This design was run with modified .lib files in place of the original ASAP7 PDK's. Gate delays, capacitances and power were changed (see the excerpt below), so these are not the results of the original ASAP7. The PDK's .lef, .gds and wire RC files are unchanged.

`config.mk`:
```
export PLATFORM = asap7
export DESIGN_NAME = lsu_mem_master
export DESIGN_NICKNAME = d
export VERILOG_FILES = /design/src/rtl/mem_pkg.sv /design/src/rtl/mem_load_align.sv /design/src/rtl/lsu_mem_master.sv
export SDC_FILE = /design/constraint.sdc
export NUM_CORES = 1
export LEC_CHECK = 0
export BC_NLDM_LIB_FILES = /design/modified/asap7sc7p5t_AO_RVT_FF_nldm_211120.lib /design/modified/asap7sc7p5t_INVBUF_RVT_FF_nldm_220122.lib /design/modified/asap7sc7p5t_OA_RVT_FF_nldm_211120.lib /design/modified/asap7sc7p5t_SIMPLE_RVT_FF_nldm_211120.lib /design/modified/asap7sc7p5t_SEQ_RVT_FF_nldm_220123.lib
export BUFFER_PORTS_ARGS = -buffer_cell BUFx2_ASAP7_75t_R
export CORE_MARGIN = 1.2
export CORE_UTILIZATION = 58
export CORNER = BC
export CTS_CLUSTER_DIAMETER = 10
export CTS_CLUSTER_SIZE = 10
export DETAILED_ROUTE_END_ITERATION = 6
export PLACE_DENSITY = 0.85
export RECOVER_POWER = 100
export SYNTH_ARGS = -nofsm -noshare
export SYNTH_HDL_FRONTEND = slang
export SYNTH_SLANG_ARGS = --single-unit
```
`constraint.sdc`:
```
# times in ps, capacitances in fF
create_clock -name clk -period 450 [get_ports clk]
set_clock_uncertainty 15 [all_clocks]
set_input_delay 45 -clock clk [delete_from_list [all_inputs] [get_ports clk]]
set_output_delay 45 -clock clk [all_outputs]
set_load 0.5 [all_outputs]
```
`src/rtl/mem_pkg.sv`:
```
// Shared definitions for the load/store memory master: access-size encoding,
// controller states and the size-derived byte-lane and alignment masks.
package mem_pkg;

  typedef enum logic [1:0] {
    SZ_B = 2'd0,
    SZ_H = 2'd1,
    SZ_W = 2'd2,
    SZ_D = 2'd3
  } size_e;

  typedef enum logic [1:0] {
    ST_IDLE = 2'd0,
    ST_RD   = 2'd1,
    ST_WR   = 2'd2,
    ST_RSP  = 2'd3
  } state_e;

  // Byte lanes covered by an access of the given size, low-aligned.
  function automatic logic [7:0] size_mask(size_e s);
    case (s)
      SZ_B:    return 8'h01;
      SZ_H:    return 8'h03;
      SZ_W:    return 8'h0F;
      default: return 8'hFF;
    endcase
  endfunction

  // Address bits that must be zero for a naturally aligned access.
  function automatic logic [2:0] align_mask(size_e s);
    case (s)
      SZ_B:    return 3'b000;
      SZ_H:    return 3'b001;
      SZ_W:    return 3'b011;
      default: return 3'b111;
    endcase
  endfunction

endpackage

```
`src/rtl/mem_load_align.sv`:
```
// Load data aligner: moves the addressed lane of an 8-byte read word down to
// bit 0, truncates it to the access size and zero- or sign-extends it.
module mem_load_align
  import mem_pkg::*;
(
  input  logic [63:0] i_data,
  input  logic [2:0]  i_offset,
  input  size_e       i_size,
  input  logic        i_signed,
  output logic [63:0] o_data
);

  logic [63:0] w_shift;

  // NOTE: every signal written in a combinational block gets a value on every
  // path (defaults first), otherwise synthesis infers a latch.
  always_comb begin
    w_shift = i_data >> {i_offset, 3'b000};
    o_data  = w_shift;
    case (i_size)
      SZ_B:    o_data = {{56{i_signed & w_shift[7]}},  w_shift[7:0]};
      SZ_H:    o_data = {{48{i_signed & w_shift[15]}}, w_shift[15:0]};
      SZ_W:    o_data = {{32{i_signed & w_shift[31]}}, w_shift[31:0]};
      default: o_data = w_shift;
    endcase
  end

endmodule

```
`src/rtl/lsu_mem_master.sv`:
```
// Single-outstanding load/store master: accepts one request, performs at most
// one memory read or write cycle, then holds the response until taken.
module lsu_mem_master
  import mem_pkg::*;
#(
  parameter logic [63:0] RESET_ADDR = 64'h8000_0000
) (
  input  logic        clk,
  input  logic        rst,
  input  logic        req_valid,
  output logic        req_ready,
  input  logic        req_write,
  input  logic [63:0] req_addr,
  input  logic [1:0]  req_size,
  input  logic        req_signed,
  input  logic [63:0] req_wdata,
  output logic        resp_valid,
  input  logic        resp_ready,
  output logic [63:0] resp_rdata,
  output logic        resp_err,
  output logic        rd_en,
  output logic [63:0] rd_addr,
  input  logic [63:0] rd_data,
  output logic        we_en,
  output logic [63:0] we_addr,
  output logic [63:0] we_data,
  output logic [7:0]  we_mask
);

  state_e      r_state;
  logic [2:0]  r_offset;
  size_e       r_size;
  logic        r_signed;

  size_e       w_size;
  logic        w_misaligned;
  logic [7:0]  w_store_mask;
  logic [63:0] w_store_data;
  logic [63:0] w_load_data;

  assign w_size       = size_e'(req_size);
  assign w_misaligned = |(req_addr[2:0] & align_mask(w_size));
  assign w_store_mask = size_mask(w_size);

  always_comb begin
    for (int i = 0; i < 8; i++)
      w_store_data[i*8 +: 8] = w_store_mask[i] ? req_wdata[i*8 +: 8] : 8'h00;
  end

  // Gated by rst so no request is offered while reset is held.
  assign req_ready = rst & (r_state == ST_IDLE);

  mem_load_align u_align (
    .i_data   (rd_data),
    .i_offset (r_offset),
    .i_size   (r_size),
    .i_signed (r_signed),
    .o_data   (w_load_data)
  );

  // NOTE: clocked state uses non-blocking (<=) assignments so every register
  // samples pre-edge values regardless of statement order.
  always_ff @(posedge clk or negedge rst) begin
    if (!rst) begin
      r_state    <= ST_IDLE;
      r_offset   <= 3'd0;
      r_size     <= SZ_B;
      r_signed   <= 1'b0;
      resp_valid <= 1'b0;
      resp_rdata <= 64'd0;
      resp_err   <= 1'b0;
      rd_en      <= 1'b0;
      rd_addr    <= RESET_ADDR;
      we_en      <= 1'b0;
      we_addr    <= RESET_ADDR;
      we_data    <= 64'd0;
      we_mask    <= 8'd0;
    end else begin
      case (r_state)
        ST_IDLE: begin
          if (req_valid) begin
            r_offset <= req_addr[2:0];
            r_size   <= w_size;
            r_signed <= req_signed;
            if (w_misaligned) begin
              r_state    <= ST_RSP;
              resp_valid <= 1'b1;
              resp_err   <= 1'b1;
              resp_rdata <= 64'd0;
            end else if (req_write) begin
              r_state <= ST_WR;
              we_en   <= 1'b1;
              we_addr <= req_addr;
              we_data <= w_store_data;
              we_mask <= w_store_mask;
            end else begin
              r_state <= ST_RD;
              rd_en   <= 1'b1;
              rd_addr <= {req_addr[63:3], 3'b000};
            end
          end
        end
        ST_RD: begin
          r_state    <= ST_RSP;
          rd_en      <= 1'b0;
          resp_valid <= 1'b1;
          resp_err   <= 1'b0;
          resp_rdata <= w_load_data;
        end
        ST_WR: begin
          r_state    <= ST_RSP;
          we_en      <= 1'b0;
          we_data    <= 64'd0;
          we_mask    <= 8'd0;
          resp_valid <= 1'b1;
          resp_err   <= 1'b0;
          resp_rdata <= 64'd0;
        end
        ST_RSP: begin
          if (resp_ready) begin
            r_state    <= ST_IDLE;
            resp_valid <= 1'b0;
          end
        end
        default: r_state <= ST_IDLE;
      endcase
    end
  end

endmodule
```
`asap7_excerpts/config.mk`:
```
# Excerpt of asap7/config.mk
# A value set with ?= is a default, which the design's own settings replace.
export DONT_USE_CELLS          = *x1p*_ASAP7* *xp*_ASAP7*
export DONT_USE_CELLS          += SDF* ICG*
export IO_PLACER_H             ?= M4
export IO_PLACER_V             ?= M5
export MIN_ROUTING_LAYER       ?= M2
export MIN_CLK_ROUTING_LAYER   ?= M4
export MAX_ROUTING_LAYER       ?= M7
```
`asap7_excerpts/tech.lef`:
```
# Excerpt of asap7/lef/asap7_tech_1x_201209.lef
LAYER M2
  TYPE ROUTING ;
  DIRECTION HORIZONTAL ;
  WIDTH 0.018 ;
  PITCH 0.045 0.036 ;
END M2
LAYER M3
  TYPE ROUTING ;
  DIRECTION VERTICAL ;
  PITCH 0.036 ;
  WIDTH 0.018 ;
END M3
LAYER M4
  TYPE ROUTING ;
  DIRECTION HORIZONTAL ;
  PITCH 0.048 ;
  WIDTH 0.024 ;
END M4
LAYER M5
  TYPE ROUTING ;
  DIRECTION VERTICAL ;
  PITCH 0.048 ;
  WIDTH 0.024 ;
END M5
LAYER M6
  TYPE ROUTING ;
  DIRECTION HORIZONTAL ;
  PITCH 0.064 ;
  WIDTH 0.032 ;
END M6
LAYER M7
  TYPE ROUTING ;
  DIRECTION VERTICAL ;
  PITCH 0.064 ;
  WIDTH 0.032 ;
  TYPE ROUTING ;
  DIRECTION VERTICAL ;
END M7
# Excerpt of asap7/lef/asap7sc7p5t_28_R_1x_220121a.lef
SITE asap7sc7p5t
  CLASS CORE ;
  SIZE 0.054 BY 0.270 ;
END asap7sc7p5t
```
`asap7_excerpts/setRC.tcl`:
```
# Excerpt of asap7/setRC.tcl
# Resistance in kohm and capacitance in fF, per um of wire. Final timing uses extracted values instead.
set_layer_rc -layer M2 -resistance 4.62311E-02 -capacitance 1.84542E-01
set_layer_rc -layer M3 -resistance 3.63251E-02 -capacitance 1.53955E-01
set_layer_rc -layer M4 -resistance 2.03083E-02 -capacitance 1.89434E-01
set_layer_rc -layer M5 -resistance 1.93005E-02 -capacitance 1.71593E-01
set_layer_rc -layer M6 -resistance 1.18619E-02 -capacitance 1.76146E-01
set_layer_rc -layer M7 -resistance 1.25311E-02 -capacitance 1.47030E-01
set_wire_rc -signal -resistance 3.23151E-02 -capacitance 1.73323E-01
set_wire_rc -clock -resistance 5.13971E-02 -capacitance 1.44549E-01
```
`asap7_excerpts/modified/cells.lib`:
```
/* modified .lib (not the original values) */
/* Excerpt of the modified library that the flow read. It holds, for a selection of cell families,
   the type with the most instances after synthesis of run 1. It also covers part of the worst setup
   path after synthesis of run 1. Delay tables are given for some arcs of that path, cut to the rows
   and columns near its slews and loads. Where several tables fit an arc's edges, the slowest sets
   its delay; tables that set no delay on this path are left out. The other tables are samples, cut
   to their first index points. All files have the units and conditions of the first. Other cells,
   attributes and tables are omitted. */
/* /design/modified/asap7sc7p5t_AO_RVT_FF_nldm_211120.lib (modified) */
library (asap7sc7p5t_AO_RVT_FF_nldm_211120) {
  delay_model : table_lookup;
  capacitive_load_unit (1,ff);
  leakage_power_unit : "1pW";
  time_unit : "1ps";
  voltage_unit : "1V";
  input_threshold_pct_fall : 50;
  input_threshold_pct_rise : 50;
  nom_voltage : 0.77;
  output_threshold_pct_fall : 50;
  output_threshold_pct_rise : 50;
  slew_lower_threshold_pct_fall : 10;
  slew_lower_threshold_pct_rise : 10;
  slew_upper_threshold_pct_fall : 90;
  slew_upper_threshold_pct_rise : 90;
  lu_table_template (delay_template_7x7_x1) {
    variable_1 : input_net_transition;
    variable_2 : total_output_net_capacitance;
  }
  power_lut_template (power_template_7x7_x1) {
    variable_1 : input_transition_time;
    variable_2 : total_output_net_capacitance;
  }
  cell (AO21x1_ASAP7_75t_R) {
    area : 0.08748;
    leakage_power () {
      value : 54.9501;
    }
    pin (Y) {
      direction : output;
      function : "(A1 * A2) + (B)";
      internal_power () {
        related_pin : "B";
        when : "(!A1 * !A2)";
        rise_power (power_template_7x7_x1) {
          index_1 ("5, 10");
          index_2 ("0.72, 1.44");
          values ( \
            "0.118335, 0.123902", \
            "0.112653, 0.117234" \
          );
        }
      }
    }
    pin (A1) {
      direction : input;
      capacitance : 0.452606;
      rise_capacitance : 0.452606;
      fall_capacitance : 0.446466;
    }
    pin (A2) {
      direction : input;
      capacitance : 0.462946;
      rise_capacitance : 0.462946;
      fall_capacitance : 0.462821;
    }
    pin (B) {
      direction : input;
      capacitance : 0.463158;
      rise_capacitance : 0.457577;
      fall_capacitance : 0.463158;
    }
  }
  cell (AO22x2_ASAP7_75t_R) {
    area : 0.1458;
    pin (Y) {
      direction : output;
      function : "(A1 * A2) + (B1 * B2)";
      timing () {
        related_pin : "B1";
        timing_sense : positive_unate;
        timing_type : combinational;
        when : "(!A1 * A2 * B2)";
        cell_rise (delay_template_7x7_x1) {
          index_1 ("10, 20");
          index_2 ("1.44, 2.88, 5.76");
          values ( \
            "17.3894, 20.139, 24.8029", \
            "19.2379, 21.9957, 26.6666" \
          );
        }
      }
    }
    pin (A1) {
      direction : input;
      capacitance : 0.418074;
      rise_capacitance : 0.418074;
      fall_capacitance : 0.417813;
    }
    pin (A2) {
      direction : input;
      capacitance : 0.454383;
      rise_capacitance : 0.448954;
      fall_capacitance : 0.454383;
    }
    pin (B1) {
      direction : input;
      capacitance : 0.444848;
      rise_capacitance : 0.444848;
      fall_capacitance : 0.439341;
    }
    pin (B2) {
      direction : input;
      capacitance : 0.473599;
      rise_capacitance : 0.473599;
      fall_capacitance : 0.473573;
    }
  }
  cell (AOI21x1_ASAP7_75t_R) {
    area : 0.11664;
    pin (Y) {
      direction : output;
      function : "(!A1 * !B) + (!A2 * !B)";
      timing () {
        related_pin : "B";
        timing_sense : negative_unate;
        timing_type : combinational;
        when : "(A1 * !A2)";
        cell_rise (delay_template_7x7_x1) {
          index_1 ("5, 10, 20");
          index_2 ("1.44, 2.88, 5.76");
          values ( \
            "9.8491, 13.7582, 21.3921", \
            "11.4011, 15.2869, 22.9582", \
            "14.4089, 18.5971, 26.303" \
          );
        }
      }
    }
    pin (A1) {
      direction : input;
      capacitance : 0.905047;
      rise_capacitance : 0.892994;
      fall_capacitance : 0.905047;
    }
    pin (A2) {
      direction : input;
      capacitance : 0.795532;
      rise_capacitance : 0.794853;
      fall_capacitance : 0.795532;
    }
    pin (B) {
      direction : input;
      capacitance : 0.906383;
      rise_capacitance : 0.906383;
      fall_capacitance : 0.904565;
    }
  }
}
/* /design/modified/asap7sc7p5t_INVBUF_RVT_FF_nldm_220122.lib (modified) */
library (asap7sc7p5t_INVBUF_RVT_FF_nldm_211120) {
  lu_table_template (delay_template_7x7_x1) {
    variable_1 : input_net_transition;
    variable_2 : total_output_net_capacitance;
  }
  power_lut_template (power_template_7x7_x1) {
    variable_1 : input_transition_time;
    variable_2 : total_output_net_capacitance;
  }
  cell (BUFx2_ASAP7_75t_R) {
    area : 0.0729;
    leakage_power () {
      value : 46.9684;
    }
    pin (Y) {
      direction : output;
      function : "A";
      timing () {
        related_pin : "A";
        timing_sense : positive_unate;
        timing_type : combinational;
        cell_rise (delay_template_7x7_x1) {
          index_1 ("20, 40");
          index_2 ("1.44, 2.88, 5.76");
          values ( \
            "15.568, 17.6542, 21.379", \
            "18.9441, 21.0974, 24.8345" \
          );
        }
      }
    }
    pin (A) {
      direction : input;
      capacitance : 0.594353;
      rise_capacitance : 0.594353;
      fall_capacitance : 0.594007;
    }
  }
  cell (INVx1_ASAP7_75t_R) {
    area : 0.04374;
    leakage_power () {
      value : 16.6343;
    }
    pin (Y) {
      direction : output;
      function : "!A";
      timing () {
        related_pin : "A";
        timing_sense : negative_unate;
        timing_type : combinational;
        cell_rise (delay_template_7x7_x1) {
          index_1 ("5, 10");
          index_2 ("0.72, 1.44");
          values ( \
            "6.48656, 8.95298", \
            "8.33247, 11.0532" \
          );
        }
      }
      internal_power () {
        related_pin : "A";
        rise_power (power_template_7x7_x1) {
          index_1 ("5, 10");
          index_2 ("0.72, 1.44");
          values ( \
            "0.0905461, 0.0932541", \
            "0.0871804, 0.0888102" \
          );
        }
      }
    }
    pin (A) {
      direction : input;
      capacitance : 0.55381;
      rise_capacitance : 0.553779;
      fall_capacitance : 0.55381;
    }
  }
}
/* /design/modified/asap7sc7p5t_OA_RVT_FF_nldm_211120.lib (modified) */
library (asap7sc7p5t_OA_RVT_FF_nldm_211120) {
  lu_table_template (delay_template_7x7_x1) {
    variable_1 : input_net_transition;
    variable_2 : total_output_net_capacitance;
  }
  cell (OA21x2_ASAP7_75t_R) {
    area : 0.10206;
    leakage_power () {
      value : 95.8983;
    }
    pin (Y) {
      direction : output;
      function : "(A1 * B) + (A2 * B)";
      timing () {
        related_pin : "A1";
        timing_sense : positive_unate;
        timing_type : combinational;
        cell_fall (delay_template_7x7_x1) {
          index_1 ("5, 10");
          index_2 ("1.44, 2.88, 5.76");
          values ( \
            "19.1973, 22.0061, 26.6595", \
            "20.4028, 23.2058, 27.862" \
          );
        }
      }
    }
    pin (A1) {
      direction : input;
      capacitance : 0.51942;
      rise_capacitance : 0.512501;
      fall_capacitance : 0.51942;
    }
    pin (A2) {
      direction : input;
      capacitance : 0.544732;
      rise_capacitance : 0.544732;
      fall_capacitance : 0.544674;
    }
    pin (B) {
      direction : input;
      capacitance : 0.53451;
      rise_capacitance : 0.53451;
      fall_capacitance : 0.528572;
    }
  }
}
/* /design/modified/asap7sc7p5t_SIMPLE_RVT_FF_nldm_211120.lib (modified) */
library (asap7sc7p5t_SIMPLE_RVT_FF_nldm_250407) {
  lu_table_template (delay_template_7x7) {
    variable_1 : input_net_transition;
    variable_2 : total_output_net_capacitance;
  }
  cell (AND2x2_ASAP7_75t_R) {
    area : 0.08748;
    cell_leakage_power : 41.1253;
    leakage_power () {
      value : 41.1253;
    }
    pin (Y) {
      direction : output;
      function : "(A * B)";
    }
    pin (A) {
      direction : input;
      capacitance : 0.446766;
      rise_capacitance : 0.446766;
      fall_capacitance : 0.437846;
    }
    pin (B) {
      direction : input;
      capacitance : 0.455839;
      rise_capacitance : 0.45515;
      fall_capacitance : 0.455839;
    }
  }
  cell (AND3x1_ASAP7_75t_R) {
    area : 0.08748;
    pin (Y) {
      direction : output;
      function : "(A * B * C)";
      timing () {
        related_pin : "C";
        timing_sense : positive_unate;
        timing_type : combinational;
        cell_rise (delay_template_7x7) {
          index_1 ("20, 40, 80");
          index_2 ("1.44, 2.88, 5.76");
          values ( \
            "25.9339, 31.2938, 40.9015", \
            "28.0939, 33.5449, 43.301", \
            "31.3877, 36.8824, 46.7045" \
          );
        }
      }
    }
    pin (A) {
      direction : input;
      capacitance : 0.516124;
      rise_capacitance : 0.515413;
      fall_capacitance : 0.516124;
    }
    pin (B) {
      direction : input;
      capacitance : 0.483833;
      rise_capacitance : 0.483833;
      fall_capacitance : 0.475008;
    }
    pin (C) {
      direction : input;
      capacitance : 0.509879;
      rise_capacitance : 0.509879;
      fall_capacitance : 0.500448;
    }
  }
  cell (AND4x1_ASAP7_75t_R) {
    area : 0.10206;
    pin (Y) {
      direction : output;
      function : "(A * B * C * D)";
      timing () {
        related_pin : "D";
        timing_sense : positive_unate;
        timing_type : combinational;
        cell_rise (delay_template_7x7) {
          index_1 ("20, 40");
          index_2 ("1.44, 2.88, 5.76");
          values ( \
            "31.274, 37.0728, 47.1553", \
            "33.083, 38.9773, 49.1609" \
          );
        }
      }
    }
    pin (A) {
      direction : input;
      capacitance : 0.519496;
      rise_capacitance : 0.518547;
      fall_capacitance : 0.519496;
    }
    pin (B) {
      direction : input;
      capacitance : 0.484949;
      rise_capacitance : 0.484949;
      fall_capacitance : 0.47662;
    }
    pin (C) {
      direction : input;
      capacitance : 0.483568;
      rise_capacitance : 0.483568;
      fall_capacitance : 0.474499;
    }
    pin (D) {
      direction : input;
      capacitance : 0.497744;
      rise_capacitance : 0.497744;
      fall_capacitance : 0.4881;
    }
  }
  cell (NAND2x1_ASAP7_75t_R) {
    area : 0.08748;
    cell_leakage_power : 29.9393;
    leakage_power () {
      value : 29.9393;
    }
    pin (Y) {
      direction : output;
      function : "(!A) + (!B)";
      timing () {
        related_pin : "A";
        timing_sense : negative_unate;
        timing_type : combinational;
        cell_rise (delay_template_7x7) {
          index_1 ("5, 10, 20");
          index_2 ("0.72, 1.44");
          values ( \
            "8.22024, 10.3426", \
            "9.95762, 12.0927", \
            "13.032, 15.5724" \
          );
        }
      }
    }
    pin (A) {
      direction : input;
      capacitance : 1.0574;
      rise_capacitance : 1.0574;
      fall_capacitance : 1.0244;
    }
    pin (B) {
      direction : input;
      capacitance : 1.05894;
      rise_capacitance : 1.05736;
      fall_capacitance : 1.05894;
    }
  }
  cell (NOR2x1_ASAP7_75t_R) {
    area : 0.08748;
    cell_leakage_power : 35.7809;
    leakage_power () {
      value : 35.7809;
    }
    pin (Y) {
      direction : output;
      function : "(!A * !B)";
      timing () {
        related_pin : "A";
        timing_sense : negative_unate;
        timing_type : combinational;
        cell_rise (delay_template_7x7) {
          index_1 ("5, 10, 20");
          index_2 ("0.72, 1.44, 2.88");
          values ( \
            "6.0407, 7.72253, 11.012", \
            "7.12574, 8.86125, 12.1671", \
            "8.52362, 10.5928, 14.2662" \
          );
        }
      }
    }
    pin (A) {
      direction : input;
      capacitance : 0.99139;
      rise_capacitance : 0.958003;
      fall_capacitance : 0.99139;
    }
    pin (B) {
      direction : input;
      capacitance : 1.00481;
      rise_capacitance : 1.00481;
      fall_capacitance : 1.00303;
    }
  }
  cell (OR2x2_ASAP7_75t_R) {
    area : 0.08748;
    cell_leakage_power : 75.8273;
    leakage_power () {
      value : 75.8273;
    }
    pin (Y) {
      direction : output;
      function : "(A) + (B)";
      timing () {
        related_pin : "A";
        timing_sense : positive_unate;
        timing_type : combinational;
        cell_rise (delay_template_7x7) {
          index_1 ("5, 10");
          index_2 ("1.44, 2.88");
          values ( \
            "10.9984, 12.812", \
            "12.2002, 14.0091" \
          );
        }
      }
    }
    pin (A) {
      direction : input;
      capacitance : 0.488001;
      rise_capacitance : 0.477284;
      fall_capacitance : 0.488001;
    }
    pin (B) {
      direction : input;
      capacitance : 0.486236;
      rise_capacitance : 0.486236;
      fall_capacitance : 0.48575;
    }
  }
  cell (TIEHIx1_ASAP7_75t_R) {
    area : 0.04374;
    cell_leakage_power : 0.406478;
    leakage_power () {
      value : 0.406478;
    }
    pin (H) {
      direction : output;
      function : "1";
    }
  }
}
/* /design/modified/asap7sc7p5t_SEQ_RVT_FF_nldm_220123.lib (modified) */
library (asap7sc7p5t_SEQ_RVT_FF_nldm_220123) {
  lu_table_template (delay_template_7x7) {
    variable_1 : input_net_transition;
    variable_2 : total_output_net_capacitance;
  }
  power_lut_template (passive_power_template_7x1) {
    variable_1 : input_transition_time;
  }
  cell (DFFASRHQNx1_ASAP7_75t_R) {
    area : 0.37908;
    leakage_power () {
      value : 101.056;
    }
    pin (QN) {
      direction : output;
      function : "IQN";
      timing () {
        related_pin : "CLK";
        timing_sense : non_unate;
        timing_type : rising_edge;
        cell_rise (delay_template_7x7) {
          index_1 ("5, 10, 20");
          index_2 ("0.72, 1.44, 2.88");
          values ( \
            "27.7079, 30.3569, 34.7291", \
            "28.8443, 31.5007, 35.8751", \
            "30.8751, 33.5319, 37.9058" \
          );
        }
      }
    }
    pin (CLK) {
      direction : input;
      capacitance : 0.467931;
      rise_capacitance : 0.467931;
      fall_capacitance : 0.467751;
      internal_power () {
        when : "(!D * !RESETN * !SETN * !QN)";
        rise_power (passive_power_template_7x1) {
          index_1 ("5, 10");
          values ( \
            "0.291015, 0.286804" \
          );
        }
      }
    }
    pin (D) {
      direction : input;
      capacitance : 0.579789;
      rise_capacitance : 0.579789;
      fall_capacitance : 0.577075;
    }
    pin (RESETN) {
      direction : input;
      capacitance : 0.746705;
      rise_capacitance : 0.746705;
      fall_capacitance : 0.744282;
    }
    pin (SETN) {
      direction : input;
      capacitance : 1.08295;
      rise_capacitance : 1.08076;
      fall_capacitance : 1.08295;
    }
    ff (IQN,IQNN) {
      clear : "!SETN";
      clocked_on : "CLK";
      next_state : "!D";
      preset : "!RESETN";
    }
  }
}
```
(results with the modified .lib)
After elaboration in Yosys (flattened, before gate mapping)
Cells that the tools add are included.
- bits in registers: 273
- input bits: 200
- output and inout bits: 269
- logic and storage cells: 92
- equal/unequal tests: 13
- shifts and indexed selects: 1
- muxes and demuxes: 40
- bitwise gates (word level): 7
- reductions and logical operators: 18
- operators with widths (cell ; count):
    64-bit case mux with 3 select lines ; 2
    64-bit two-way mux ; 5
    64-bit case mux with 2 select lines ; 1
    8-bit two-way mux ; 11
    64-bit by 6-bit >> shifter with 64-bit output ; 1
    8-bit case mux with 3 select lines ; 1
    8-bit case mux with 2 select lines ; 1
    4-bit AND reduction ; 4
    2-bit inequality test (second input constant) ; 6
    1-bit two-way mux ; 9
    3-bit case mux with 3 select lines ; 1
    3-bit AND reduction ; 3
    2-bit == test (second input constant) ; 4
    2-bit two-way mux ; 4
    2-bit by 1-bit == test with 1-bit output (second input constant) ; 3
    2-bit logical NOT ; 3
    1-bit case mux with 2 select lines ; 3
    2-bit case mux with 3 select lines ; 1
    2-bit nonzero test ; 3
    1-bit AND ; 4
    2-bit AND reduction ; 2
    3-bit AND ; 1
    1-bit case mux with 3 select lines ; 1
    3-bit nonzero test ; 1
    other kinds (3) ; 4

Depth between registers and ports, before layout
Gate-level depths: netlist of run 1.
- depth in word-level cells: 7
- mapped depth: 9
- gate-level depth less buffers: 6

Modules after synthesis
From an unflattened synthesis of run 1, not the netlist that was laid out.
- cell total of the unflattened synthesis: 1701
- area total of the unflattened synthesis: 222.622 sq um
- modules (own cells, without submodules) (module ; instances ; cells each ; area each (sq um) ; sequential area each (sq um)):
    lsu_mem_master ; 1 ; 1299 ; 183.752 ; 101.593
    mem_load_align ; 1 ; 402 ; 38.870 ; 0.000

Least setup slack after synthesis of run 1
Ideal clock, no wire load.
- path type: input port to flip-flop
- start: input req_addr[0]
- end: register we_data[55]
- library setup time: 11.0 ps
- data arrival time: 187.1 ps
- required time: 424.0 ps
- setup slack: 236.8 ps
- stages: 6
- buffers on the path: 1
- path through: OA21x2 > AOI21x1 > AND4x1 > AND3x1 > BUFx2 > AO22x2
- cells in the longest elaborated chain, start to end: 4
- RTL lines (item ; RTL line ; text):
    start, declared ; lsu_mem_master.sv:13 ; input logic [63:0] req_addr,
    3-bit AND ; lsu_mem_master.sv:42 ; assign w_misaligned = |(req_addr[2:0] & align_mask(w_size));
    3-bit OR reduction ; lsu_mem_master.sv:42 ;
    2-bit inequality test (no source line) ; -- ;
    4-bit AND reduction (no source line) ; -- ;
    end signal, assigned ; lsu_mem_master.sv:94 ; we_data <= w_store_data;
    end, declared ; lsu_mem_master.sv:26 ; output logic [63:0] we_data,
No other way between the ends.
A chain may end at the register's enable or synchronous reset.

Worst setup path in the final report of run 1
- start: register r_state[1]
- end: register we_addr[7]
- cells in the longest elaborated chain, start to end: 2
- RTL lines (item ; RTL line ; text):
    start, declared ; lsu_mem_master.sv:30 ; state_e r_state;
    start signal, assigned ; lsu_mem_master.sv:65 ; r_state <= ST_IDLE;
    start signal, assigned ; lsu_mem_master.sv:86 ; r_state <= ST_RSP;
    start signal, assigned ; lsu_mem_master.sv:91 ; r_state <= ST_WR;
    2-bit logical NOT ; lsu_mem_master.sv:79 ; case (r_state)
    4-bit AND reduction (no source line) ; -- ;
    end signal, assigned ; lsu_mem_master.sv:93 ; we_addr <= req_addr;
    end, declared ; lsu_mem_master.sv:25 ; output logic [63:0] we_addr,
No other way between the ends.

Cells and area after synthesis of run 1, for the excerpt's cell types
- cells by type (library cell ; count ; area of all instances (sq um)):
    INVx1 ; 284 ; 12.422
    DFFASRHQNx1 ; 268 ; 101.593
    AO21x1 ; 209 ; 18.283
    NOR2x1 ; 141 ; 12.335
    BUFx2 ; 105 ; 7.654
    AND2x2 ; 61 ; 5.336
    AOI21x1 ; 59 ; 6.882
    OA21x2 ; 44 ; 4.491
    AO22x2 ; 29 ; 4.228
    NAND2x1 ; 27 ; 2.362
    AND3x1 ; 21 ; 1.837
    OR2x2 ; 18 ; 1.575
    AND4x1 ; 3 ; 0.306
    TIEHIx1 ; 1 ; 0.044
    other types (21) ; 187 ; 24.101
    all cells ; 1457 ; 203.449

Worst setup path after synthesis of run 1, arc by arc
Ideal clock, no wire load.
- path type: input port to flip-flop
- arrival at the input port: 45.0 ps
- arcs (library cell ; timing arc ; edges ; input transition (ps) ; fanout ; load (fF) ; cell delay (ps)):
    OA21x2 ; A1->Y ; fall->fall ; 0.0 ; 1 ; 0.90 ; 16.9
    AOI21x1 ; B->Y ; fall->rise ; 7.7 ; 10 ; 5.12 ; 20.5
    AND4x1 ; D->Y ; rise->rise ; 35.9 ; 4 ; 2.29 ; 36.2
    AND3x1 ; C->Y ; rise->rise ; 24.0 ; 6 ; 2.75 ; 31.2
    BUFx2 ; A->Y ; rise->rise ; 25.0 ; 10 ; 4.46 ; 20.6
    AO22x2 ; B1->Y ; rise->rise ; 15.1 ; 1 ; 0.58 ; 16.7
- data arrival time: 187.1 ps
- required time: 424.0 ps
- setup slack: 236.8 ps

(results with the modified .lib)
==> results of run 1 <==
-- cells in the final DEF, fill, tap and decap left out, types with 31 or more instances in the layout --
cell type                count
TIEHIx1_ASAP7_75t_R        268
AOI21x1_ASAP7_75t_R         59
OA21x2_ASAP7_75t_R          44
BUFx2_ASAP7_75t_R          953
AO21x1_ASAP7_75t_R         209
OA211x2_ASAP7_75t_R         31
AND2x2_ASAP7_75t_R          62
AO22x1_ASAP7_75t_R          38
NOR2x1_ASAP7_75t_R         141
DFFASRHQNx1_ASAP7_75t_R    268
INVx1_ASAP7_75t_R          285
-- power by group --
part           switching (mW)  leakage [nW]  internal (mW)
registers               0.249          16.0           1.08
clock network           0.299          2.51          0.317
logic                    1.02          64.7           1.10
-- flip-flops by register name, indices dropped and copies added (netlist names) --
register and cells:
r_size 2, we_addr 64, r_state 2, resp_valid 1
r_offset 3, resp_err 1, rd_en 1, rd_addr 61
we_mask 4, we_data 64, resp_rdata 64, r_signed 1
-- metrics by stage --
stage	total power [mW]	setup WS, ps	std cells	instance area, um2	hold slack, ps
finish	4.067	43.33	2727	284.7	2.596
global route	4.170	61.42	2727	284.7	-0.4973
CTS	3.926	132.2	2694	282.5	-21.56
detailed placement	3.138	135.5	2212	244.3	26.08
global placement	3.111	138.1	2212	244.3	25.60
floorplan	2.656	236.8	1726	215.2	10.66
-- repair_timing --
action / 4_1_cts / 5_1_grt
hold endpoints to repair: 237 / 26
gates resized for setup: 0 / 0
setup buffers: 0 / 0
hold buffers: 450 / 33
-- cell type report --
type | count | area share (%)
tie | 271 | 4.164
inverter | 287 | 4.420
multi-input combinational | 771 | 27.69
timing repair buffer | 962 | 24.75
sequential | 268 | 35.69
tap | 136 | 1.393
clock buffer | 32 | 1.890
-- cell families (layout without fill, tap and decap cells) --
family / after synthesis / in the layout / share of synthesized area, %
other cells: 2 / 271 / 0.04300
simple gates: 278 / 278 / 12.05
flops: 268 / 268 / 49.94
compound gates: 493 / 493 / 26.74
buf+inv: 416 / 1281 / 11.23
-- metal layers --
layer  routed length (um)  vias to the layer above
M5                    558                        4
M6                      8                        2
M2                   1864                    10260
M7                      5                        -
M3                   3637                     2829
M4                   1429                      504
M1                      -                     6680
-- final timing paths --
kind	startpoint	to	slack [ps]	cells past startpoint
worst max register to register	r_state[1]	we_addr[7]	43	6
worst min-delay path	rst	resp_rdata[61]	3	3
worst max-delay path	r_state[1]	we_addr[7]	43	6
min in group clk	rd_data[63]	resp_rdata[63]	3	5
worst min register to register	resp_rdata[3]	resp_rdata[3]	27	2
max in group asynchronous	rst	we_data[24]	245	3
-- critical path, delay by kind of cell, from the launching register on --
family	cells	cell delay (ps)
AO/OA/AOI/OAI	1	23
buffers and inverters	2	41
flip-flops	1	51
AND/OR/NAND/NOR	3	133
==> impl_metrics.json, run 1 <==
{
  "synth.most_common_cell": "INVx1_ASAP7_75t_R",
  "yosysWarningCount": 1,
  "final_layout_size_suffix_gt1_share_pct": 45.81,
  "timing.max_cap.violations": 1,
  "critical-path-max-stage-delay_ps": 65,
  "dieHeight_um": 21.13,
  "synth_largest_area_cell": "DFFASRHQNx1_ASAP7_75t_R",
  "cp.required_ps": 498,
  "gp_routability_congestion": 0.6023,
  "synth_seq_cells": 268,
  "maxClockFrequency_ghz": 2.459,
  "setup-tns-final_ps": 0,
  "cts_htree_levels": 1,
  "totalWireLength_um": 7503,
  "grt-busiest-layer": "M3",
  "m2_usage_pct": 37.86,
  "power_density_nw_per_um2": 14290,
  "power.static_leakage_nw": 83.14,
  "cp_max_fo": 131,
  "num_io_pins": 469,
  "drt_iter0_drc": 589,
  "drv_slew": 226,
  "synth_common_cells": "INVx1_ASAP7_75t_R (284), DFFASRHQNx1_ASAP7_75t_R (268), AO21x1_ASAP7_75t_R (209)",
  "place_hpwl_um": 4252,
  "path_clk_slew_ps": 10,
  "synth_top_area_share_pct": 49.94,
  "max-vdd-ir-drop_uv": 6550,
  "cts_tree": "done",
  "drc": 0,
  "synth.lib_cells_used.distinct": 35,
  "timing.setup.critical_path_class": "flip-flop to flip-flop",
  "antenna_violating_nets_post_route": 0,
  "grt_use_m3_pct": 38.53,
  "postSynth.asyncResetShare_pct": 100.0,
  "headroom_to_the_max_slew_limit_pct": -39.86,
  "status": "finished with violations",
  "final_util_pct": 82.98,
  "grt_usage_pct": 18.95,
  "worst_ep_arrival_time_ps": 455,
  "finish.net_count": 2791,
  "die-area_um2": 446.4,
  "port_buffers": 465,
  "cts.root.buffer_cell": "BUFx4_ASAP7_75t_R",
  "ys.flop_type": "DFFASRHQNx1_ASAP7_75t_R",
  "critical_path.slowest_cell": "AND4x1_ASAP7_75t_R",
  "multi_input_area_um2": 78.83,
  "timing.final.setup_violations": 0,
  "number_of_global_route_vias_before_repair": 18080,
  "cts-buffers-inserted": 30,
  "die_width_um": 21.13,
  "initial_core_util_pct": 59.31,
  "violated_checks": "capacitance limit, slew limit",
  "sequential_share_of_the_synthesized_area_pct": 49.94,
  "vias_per_cell": 7.436,
  "layout_min_cycle_time_ps": 406.7,
  "critical_path.startpoint_type": "flip-flop",
  "worst_setup_path_end_kind": "flip-flop",
  "area_of_the_mapped_netlist_um2": 203.4,
  "grt_max_degree": 142,
  "cts_sinks": 268,
  "layout.filler_cells": 1255,
  "rsz_0062_raised_after_global_routing": "false",
  "syn_to_final_growth_pct": 39.92,
  "placementRows": 68,
  "regArea_um2": 101.6,
  "final_min_period_over_clock_period_pct": 90.37,
  "clock_path_buffers": 3,
  "yosys-top-cells-area": "DFFASRHQNx1_ASAP7_75t_R (50%), AO21x1_ASAP7_75t_R (9.0%), INVx1_ASAP7_75t_R (6.1%), NOR2x1_ASAP7_75t_R (6.1%), BUFx2_ASAP7_75t_R (3.8%)",
  "dr.pass1.iters": 4,
  "num_vias": 20280,
  "use_m4_pct": 8.547,
  "post_drt_wl_per_cell_um": 2.751,
  "slew_at_the_pin_closest_to_its_max_slew_limit_ps": 447.6,
  "final_hold_viol_count": 0,
  "grt_pass1_wl_um": 10690,
  "grt.overflow.total": 0,
  "worst_skew_pair.late_latency_ps": 69,
  "syn_inst": 1457,
  "critical_path.cell_chain": "AND2x2 > AND4x1 > BUFx6f > NOR2x1 > AO21x1 > BUFx2",
  "min-delay-path-class": "primary input to async pin",
  "floorplan.core_area_um2": 343.0,
  "antennaDiodeCount": 0,
  "syn_area_per_cell_um2": 0.1396
}
No activity file was read; power rests on OpenSTA's default activity.
==> inputs of run 2 (changes only) <==
REMOVE_ABC_BUFFERS = 1   (was default)
(results with the modified .lib)
==> run 2 against run 1 <==
The run still ends with capacitance limit, slew limit unresolved; non-clock buffer count up 9; setup slack better by 14 ps; maximum frequency is 3.5% higher; worst hold slack improved by 1.2 ps; via count down 3.4%; highest routed layer is now M6; critical endpoint is now rd_addr[54]; register-to-register slack better by 14 ps; die area stayed put; sequential cell count unchanged; cell area grew 0.18%; global-route usage is 1.3 points lower; wire length down 8.2%; critical path depth stayed put.
==> impl_metrics.json, run 2 (synthesis gave the netlist of run 1 again) <==
{
  "grt_usage_pct": 17.64,
  "worst_ep_arrival_time_ps": 443,
  "power_density_nw_per_um2": 14190,
  "crit_top_cell": "BUFx2_ASAP7_75t_R",
  "syn_to_final_growth_pct": 40.18,
  "number_of_global_route_vias_before_repair": 17810,
  "routedLengthm2_um": 1840,
  "cts.root.buffer_cell": "BUFx4_ASAP7_75t_R",
  "cts_sinks": 268,
  "most-common-layout-cells": "BUFx2_ASAP7_75t_R (964), INVx1_ASAP7_75t_R (285), DFFASRHQNx1_ASAP7_75t_R (268), TIEHIx1_ASAP7_75t_R (268), AO21x1_ASAP7_75t_R (210)",
  "maxClockFrequency_ghz": 2.544,
  "worst_skew_pair.late_latency_ps": 69,
  "timing.max_cap.violations": 1,
  "timing.setup.critical_path_class": "flip-flop to flip-flop",
  "num_vias": 19580,
  "worst_setup_path_end_kind": "flip-flop",
  "antenna_violating_nets_post_route": 0,
  "highest-signal-layer": "M6",
  "cp_max_fo": 38,
  "layout_top_registers": "resp_rdata: 64 flops, we_addr: 64 flops, we_data: 64 flops",
  "die_width_um": 21.13,
  "slew_at_the_pin_closest_to_its_max_slew_limit_ps": 500.3,
  "die-area_um2": 446.4,
  "cp.required_ps": 500,
  "port_buffers": 465,
  "placementRows": 68,
  "layout_min_cycle_time_ps": 393.1,
  "cts-buffers-inserted": 30,
  "timing.final.setup_violations": 0,
  "totalWireLength_um": 6891,
  "post_dp_cell_area_um2": 244.7,
  "initial_core_util_pct": 59.31,
  "num_io_pins": 469,
  "grt_pass1_wl_um": 10160,
  "vias_per_cell": 7.157,
  "clock_path_buffers": 3,
  "final_hold_viol_count": 0,
  "drt_iter0_drc": 646,
  "final_area_um2": 285.2,
  "final_layout_size_suffix_gt1_share_pct": 45.73,
  "grt.overflow.total": 0,
  "dr_wl_m4_um": 1167,
  "final_min_period_over_clock_period_pct": 87.34,
  "mostFrequentLayoutCell": "BUFx2_ASAP7_75t_R",
  "place_hpwl_um": 3952,
  "critical-path-max-stage-delay_ps": 139,
  "headroom_to_the_max_slew_limit_pct": -56.34,
  "cts_setup_buffers": 0,
  "dieHeight_um": 21.13,
  "finish.net_count": 2800,
  "total_power_mw": 4.047,
  "dr_wl_m3_um": 3476,
  "path_clk_slew_ps": 11,
  "post_cts_resized": 0,
  "critical_path.startpoint_type": "flip-flop",
  "critical_path.slowest_cell": "AND4x1_ASAP7_75t_R",
  "gp_routability_congestion": 0.5981,
  "drv_slew": 143,
  "violated_checks": "capacitance limit, slew limit",
  "antennaDiodeCount": 0,
  "drc": 0,
  "cts_htree_levels": 1,
  "post_drt_wl_per_cell_um": 2.519,
  "dr.pass1.iters": 4,
  "status": "finished with violations",
  "floorplan.core_area_um2": 343.0,
  "grt_max_degree": 143,
  "rsz_0062_raised_after_global_routing": "false",
  "cts_tree": "done",
  "critical_path.cell_chain": "AND2x2 > AND4x1 > BUFx2 > NOR2x1 > AO21x1 > BUFx2",
  "final_util_pct": 83.14,
  "min-delay-path-class": "primary input to flip-flop",
  "max-vdd-ir-drop_uv": 5845,
  "rrSetupSlack_ps": 57,
  "power.static_leakage_nw": 83.24
}
## run 2: changes by cell type in the layout (fill, tap and decap cells not counted), sizes merged
cell	delta
BUF	+9
## run 2: stage by stage
| step | worst slack, ps | hold WS (ps) | std cells | TNS (ps) |
|---|---|---|---|---|
| 2_1_floorplan | -130.3 | 10.66 | 1597 | -9829 |
| 3_3_place_gp | 121.2 | 25.71 | 2215 | 0 |
| 3_5_place_dp | 117.2 | 26.06 | 2215 | 0 |
| 4_1_cts | 115.9 | -22.19 | 2697 | 0 |
| 5_1_grt | 52.51 | 0.5154 | 2736 | 0 |
| 6_report | 56.95 | 3.748 | 2736 | 0 |
## run 2: layer usage
metal / track usage [%] / vias to the layer above
M1: - / 6698
M2: 35.54 / 10110
M3: 37.53 / 2379
M4: 7.118 / 392
M5: 6.178 / 4
M6: 0 / 0
M7: 0 / -
## run 2: report_power, final
part	switching [mW]	total, mW	internal (mW)
Combinational	1.02	2.13	1.10
Clock	0.295	0.613	0.317
Sequential	0.226	1.31	1.08
Total	1.54	4.05	2.50
## run 2: worst paths after layout
kind / start / end / cells past startpoint
worst max register to register: r_state[1] / rd_addr[54] / 6
max in group asynchronous: rst / we_addr[31] / 4
worst min-delay path: resp_ready / r_state[0] / 5
min in group asynchronous: rst / rd_addr[13] / 3
worst max-delay path: r_state[1] / rd_addr[54] / 6
worst min register to register: resp_rdata[2] / resp_rdata[2] / 2
## run 2: critical path, delay by kind of cell, from the launching register on
family,cells,cell delay [ps]
AO/OA/AOI/OAI,1,20
buffers and inverters,2,77
flip-flops,1,54
AND/OR/NAND/NOR,3,199
## run 2: final cells by class
type / count / area, um2
flip-flops and latches: 268 / 101.6
multi-input cells: 771 / 78.79
repair buffers: 971 / 71.02
fillers: 1298 / 57.85
inverters: 287 / 12.58
tie cells: 271 / 11.85
clock buffers: 32 / 5.380
well taps: 136 / 3.966
## run 2: repair_timing
item,CTS,global route
hold endpoints to repair,272,74
hold buffers,450,39
endpoints found under the setup margin,0,0
==> inputs of run 3 (changes only) <==
CORE_UTILIZATION = 48   (was 58)
PLACE_DENSITY = 0.72   (was 0.85)
(results with the modified .lib)
==> run 3 against run 2 <==
The flow still finishes with violations (capacitance limit, slew limit); final cell count rose by 0.55%; register-to-register slack improved by 4 ps; via count fell by 5.3%; cell area rose by 0.32%.
==> impl_metrics.json, run 3 (synthesis gave the netlist of run 1 again) <==
{
  "max-vdd-ir-drop_uv": 5374,
  "placementRows": 75,
  "num_vias": 18550,
  "hold-path-endpoint": "resp_valid",
  "rrSetupSlack_ps": 60,
  "worst_r2r_path_depth": 6,
  "antenna_violating_nets_post_route": 0,
  "netSwitchingPower_mw": 1.487,
  "violated_checks": "capacitance limit, slew limit",
  "final_layout_size_suffix_gt1_share_pct": 46.17,
  "grt_pass1_wl_um": 9468,
  "cell_internal_pwr_mw": 2.525,
  "worst_hold_path_depth": 5,
  "drv_slew": 298,
  "die_width_um": 22.99,
  "cts_tree": "done",
  "layout_top_registers": "resp_rdata: 64 flops, we_addr: 64 flops, we_data: 64 flops",
  "layout_min_cycle_time_ps": 389.5,
  "worst_ep_arrival_time_ps": 438,
  "cts_htree_levels": 1,
  "cts_setup_buffers": 0,
  "hold_path_startpoint": "resp_ready",
  "drt_iter0_drc": 416,
  "critical_path.startpoint_type": "flip-flop",
  "layout.filler_cells": 1977,
  "syn_to_final_growth_pct": 40.62,
  "use_m4_pct": 5.535,
  "grt.overflow.total": 0,
  "initial_core_util_pct": 48.96,
  "headroom_to_the_max_slew_limit_pct": -30.06,
  "num_io_pins": 469,
  "final_util_pct": 68.85,
  "die-area_um2": 528.4,
  "mostFrequentLayoutCell": "BUFx2_ASAP7_75t_R",
  "power.share.switching_pct": 37.07,
  "status": "finished with violations",
  "final_hold_viol_count": 0,
  "drc": 0,
  "antennaDiodeCount": 0,
  "worst_setup_path_end_kind": "flip-flop",
  "timing.setup.critical_path_class": "flip-flop to flip-flop",
  "timing.final.setup_violations": 0,
  "reg2reg_from": "r_state[1]",
  "cts_sinks": 268,
  "most-common-layout-cells": "BUFx2_ASAP7_75t_R (965), INVx1_ASAP7_75t_R (284), DFFASRHQNx1_ASAP7_75t_R (268), TIEHIx1_ASAP7_75t_R (268), AO21x1_ASAP7_75t_R (209)",
  "setup-tns-final_ps": 0,
  "clock_path_buffers": 3,
  "post_drt_wl_per_cell_um": 2.308,
  "cts.root.buffer_cell": "BUFx4_ASAP7_75t_R",
  "post_cts_resized": 0,
  "m2_usage_pct": 29.67,
  "rsz_0062_raised_after_global_routing": "false",
  "maxClockFrequency_ghz": 2.567,
  "place_hpwl_um": 4078,
  "share_seq_of_total_power_pct": 32.4,
  "cp.required_ps": 499,
  "finish.net_count": 2801,
  "dieHeight_um": 22.99,
  "cp_max_fo": 121,
  "grt-busiest-layer": "M2",
  "final_min_period_over_clock_period_pct": 86.56,
  "clock_power_share_pct": 15.5,
  "grt_usage_pct": 13.77,
  "grt_max_degree": 138,
  "floorplan.core_area_um2": 415.5,
  "worst_skew_pair.late_latency_ps": 70,
  "path_clk_slew_ps": 10,
  "slew_at_the_pin_closest_to_its_max_slew_limit_ps": 416.2,
  "number_of_global_route_vias_before_repair": 17120,
  "min-delay-path-class": "primary input to flip-flop",
  "power.static_leakage_nw": 83.72,
  "timing.max_cap.violations": 2,
  "totalWireLength_um": 6350,
  "cts-buffers-inserted": 30,
  "port_buffers": 465,
  "power_density_nw_per_um2": 14030,
  "grt_use_m3_pct": 28.43,
  "share_comb_of_total_power_pct": 52.1,
  "vias_per_cell": 6.743,
  "r2r-end": "rd_addr[40]",
  "dr.pass1.iters": 4,
  "gp_routability_congestion": 0.5686,
  "post_cts_hold_buffer_count": 454
}
## run 3: cell type report
class | count | area [um2] | share of cell area, %
sequential | 268 | 101.6 | 35.51
multi-input combinational | 771 | 78.94 | 27.59
timing repair buffer | 972 | 71.09 | 24.85
inverter | 287 | 12.60 | 4.403
tie | 271 | 11.85 | 4.143
clock buffer | 32 | 5.642 | 1.972
tap | 150 | 4.374 | 1.529
## run 3: stage by stage
stage | setup WS [ps] | area [um2] | hold slack (ps) | instances | power [mW]
3_3_place_gp | 107.1 | 244.9 | 25.69 | 2228 | 3.122
2_1_floorplan | -130.3 | 205.0 | 10.66 | 1597 | 2.511
5_1_grt | 57.05 | 286.1 | -0.1103 | 2751 | 4.166
6_report | 60.50 | 286.1 | 3.409 | 2751 | 4.013
4_1_cts | 99.52 | 283.7 | -23.73 | 2714 | 3.961
3_5_place_dp | 101.8 | 244.9 | 25.65 | 2228 | 3.144
## run 3: worst max path at each step
| stage | slack, ps | endpoint | startpoint | cells after the start |
|---|---|---|---|---|
| 2_1_floorplan | -130 | we_data[34] | r_state[1] | 4 |
| 3_3_place_gp | 107 | resp_rdata[61] | r_offset[1] | 7 |
| 3_5_place_dp | 102 | resp_rdata[61] | r_offset[1] | 7 |
| 4_1_cts | 100 | resp_rdata[61] | r_offset[1] | 7 |
| 5_1_grt | 57 | rd_addr[40] | r_state[1] | 6 |
| 6_report | 60 | rd_addr[40] | r_state[1] | 6 |
## run 3: metal layers
metal / wire length, um / share of wire (%)
M2: 1978 / 31
M3: 3091 / 49
M4: 965 / 15
M5: 314 / 4.9
M6: 0 / 0
M7: 0 / 0
## run 3: power groups by stage
stage               Clock, mW  Combinational [mW]  Sequential [mW]
floorplan                   0                1.19             1.32
global placement            0                1.82             1.30
detailed placement          0                1.84             1.30
CTS                     0.625                2.04             1.29
global route            0.656                2.19             1.32
finish                  0.622                2.09             1.30
## run 3: worst max-delay path: stages, from the launching register on
cell and delay, ps:
DFFASRHQNx1_ASAP7_75t_R 56, AND2x2_ASAP7_75t_R 44, AND4x2_ASAP7_75t_R 39, BUFx2_ASAP7_75t_R 117, NOR2x1_ASAP7_75t_R 23, AO21x1_ASAP7_75t_R 22
BUFx2_ASAP7_75t_R 14
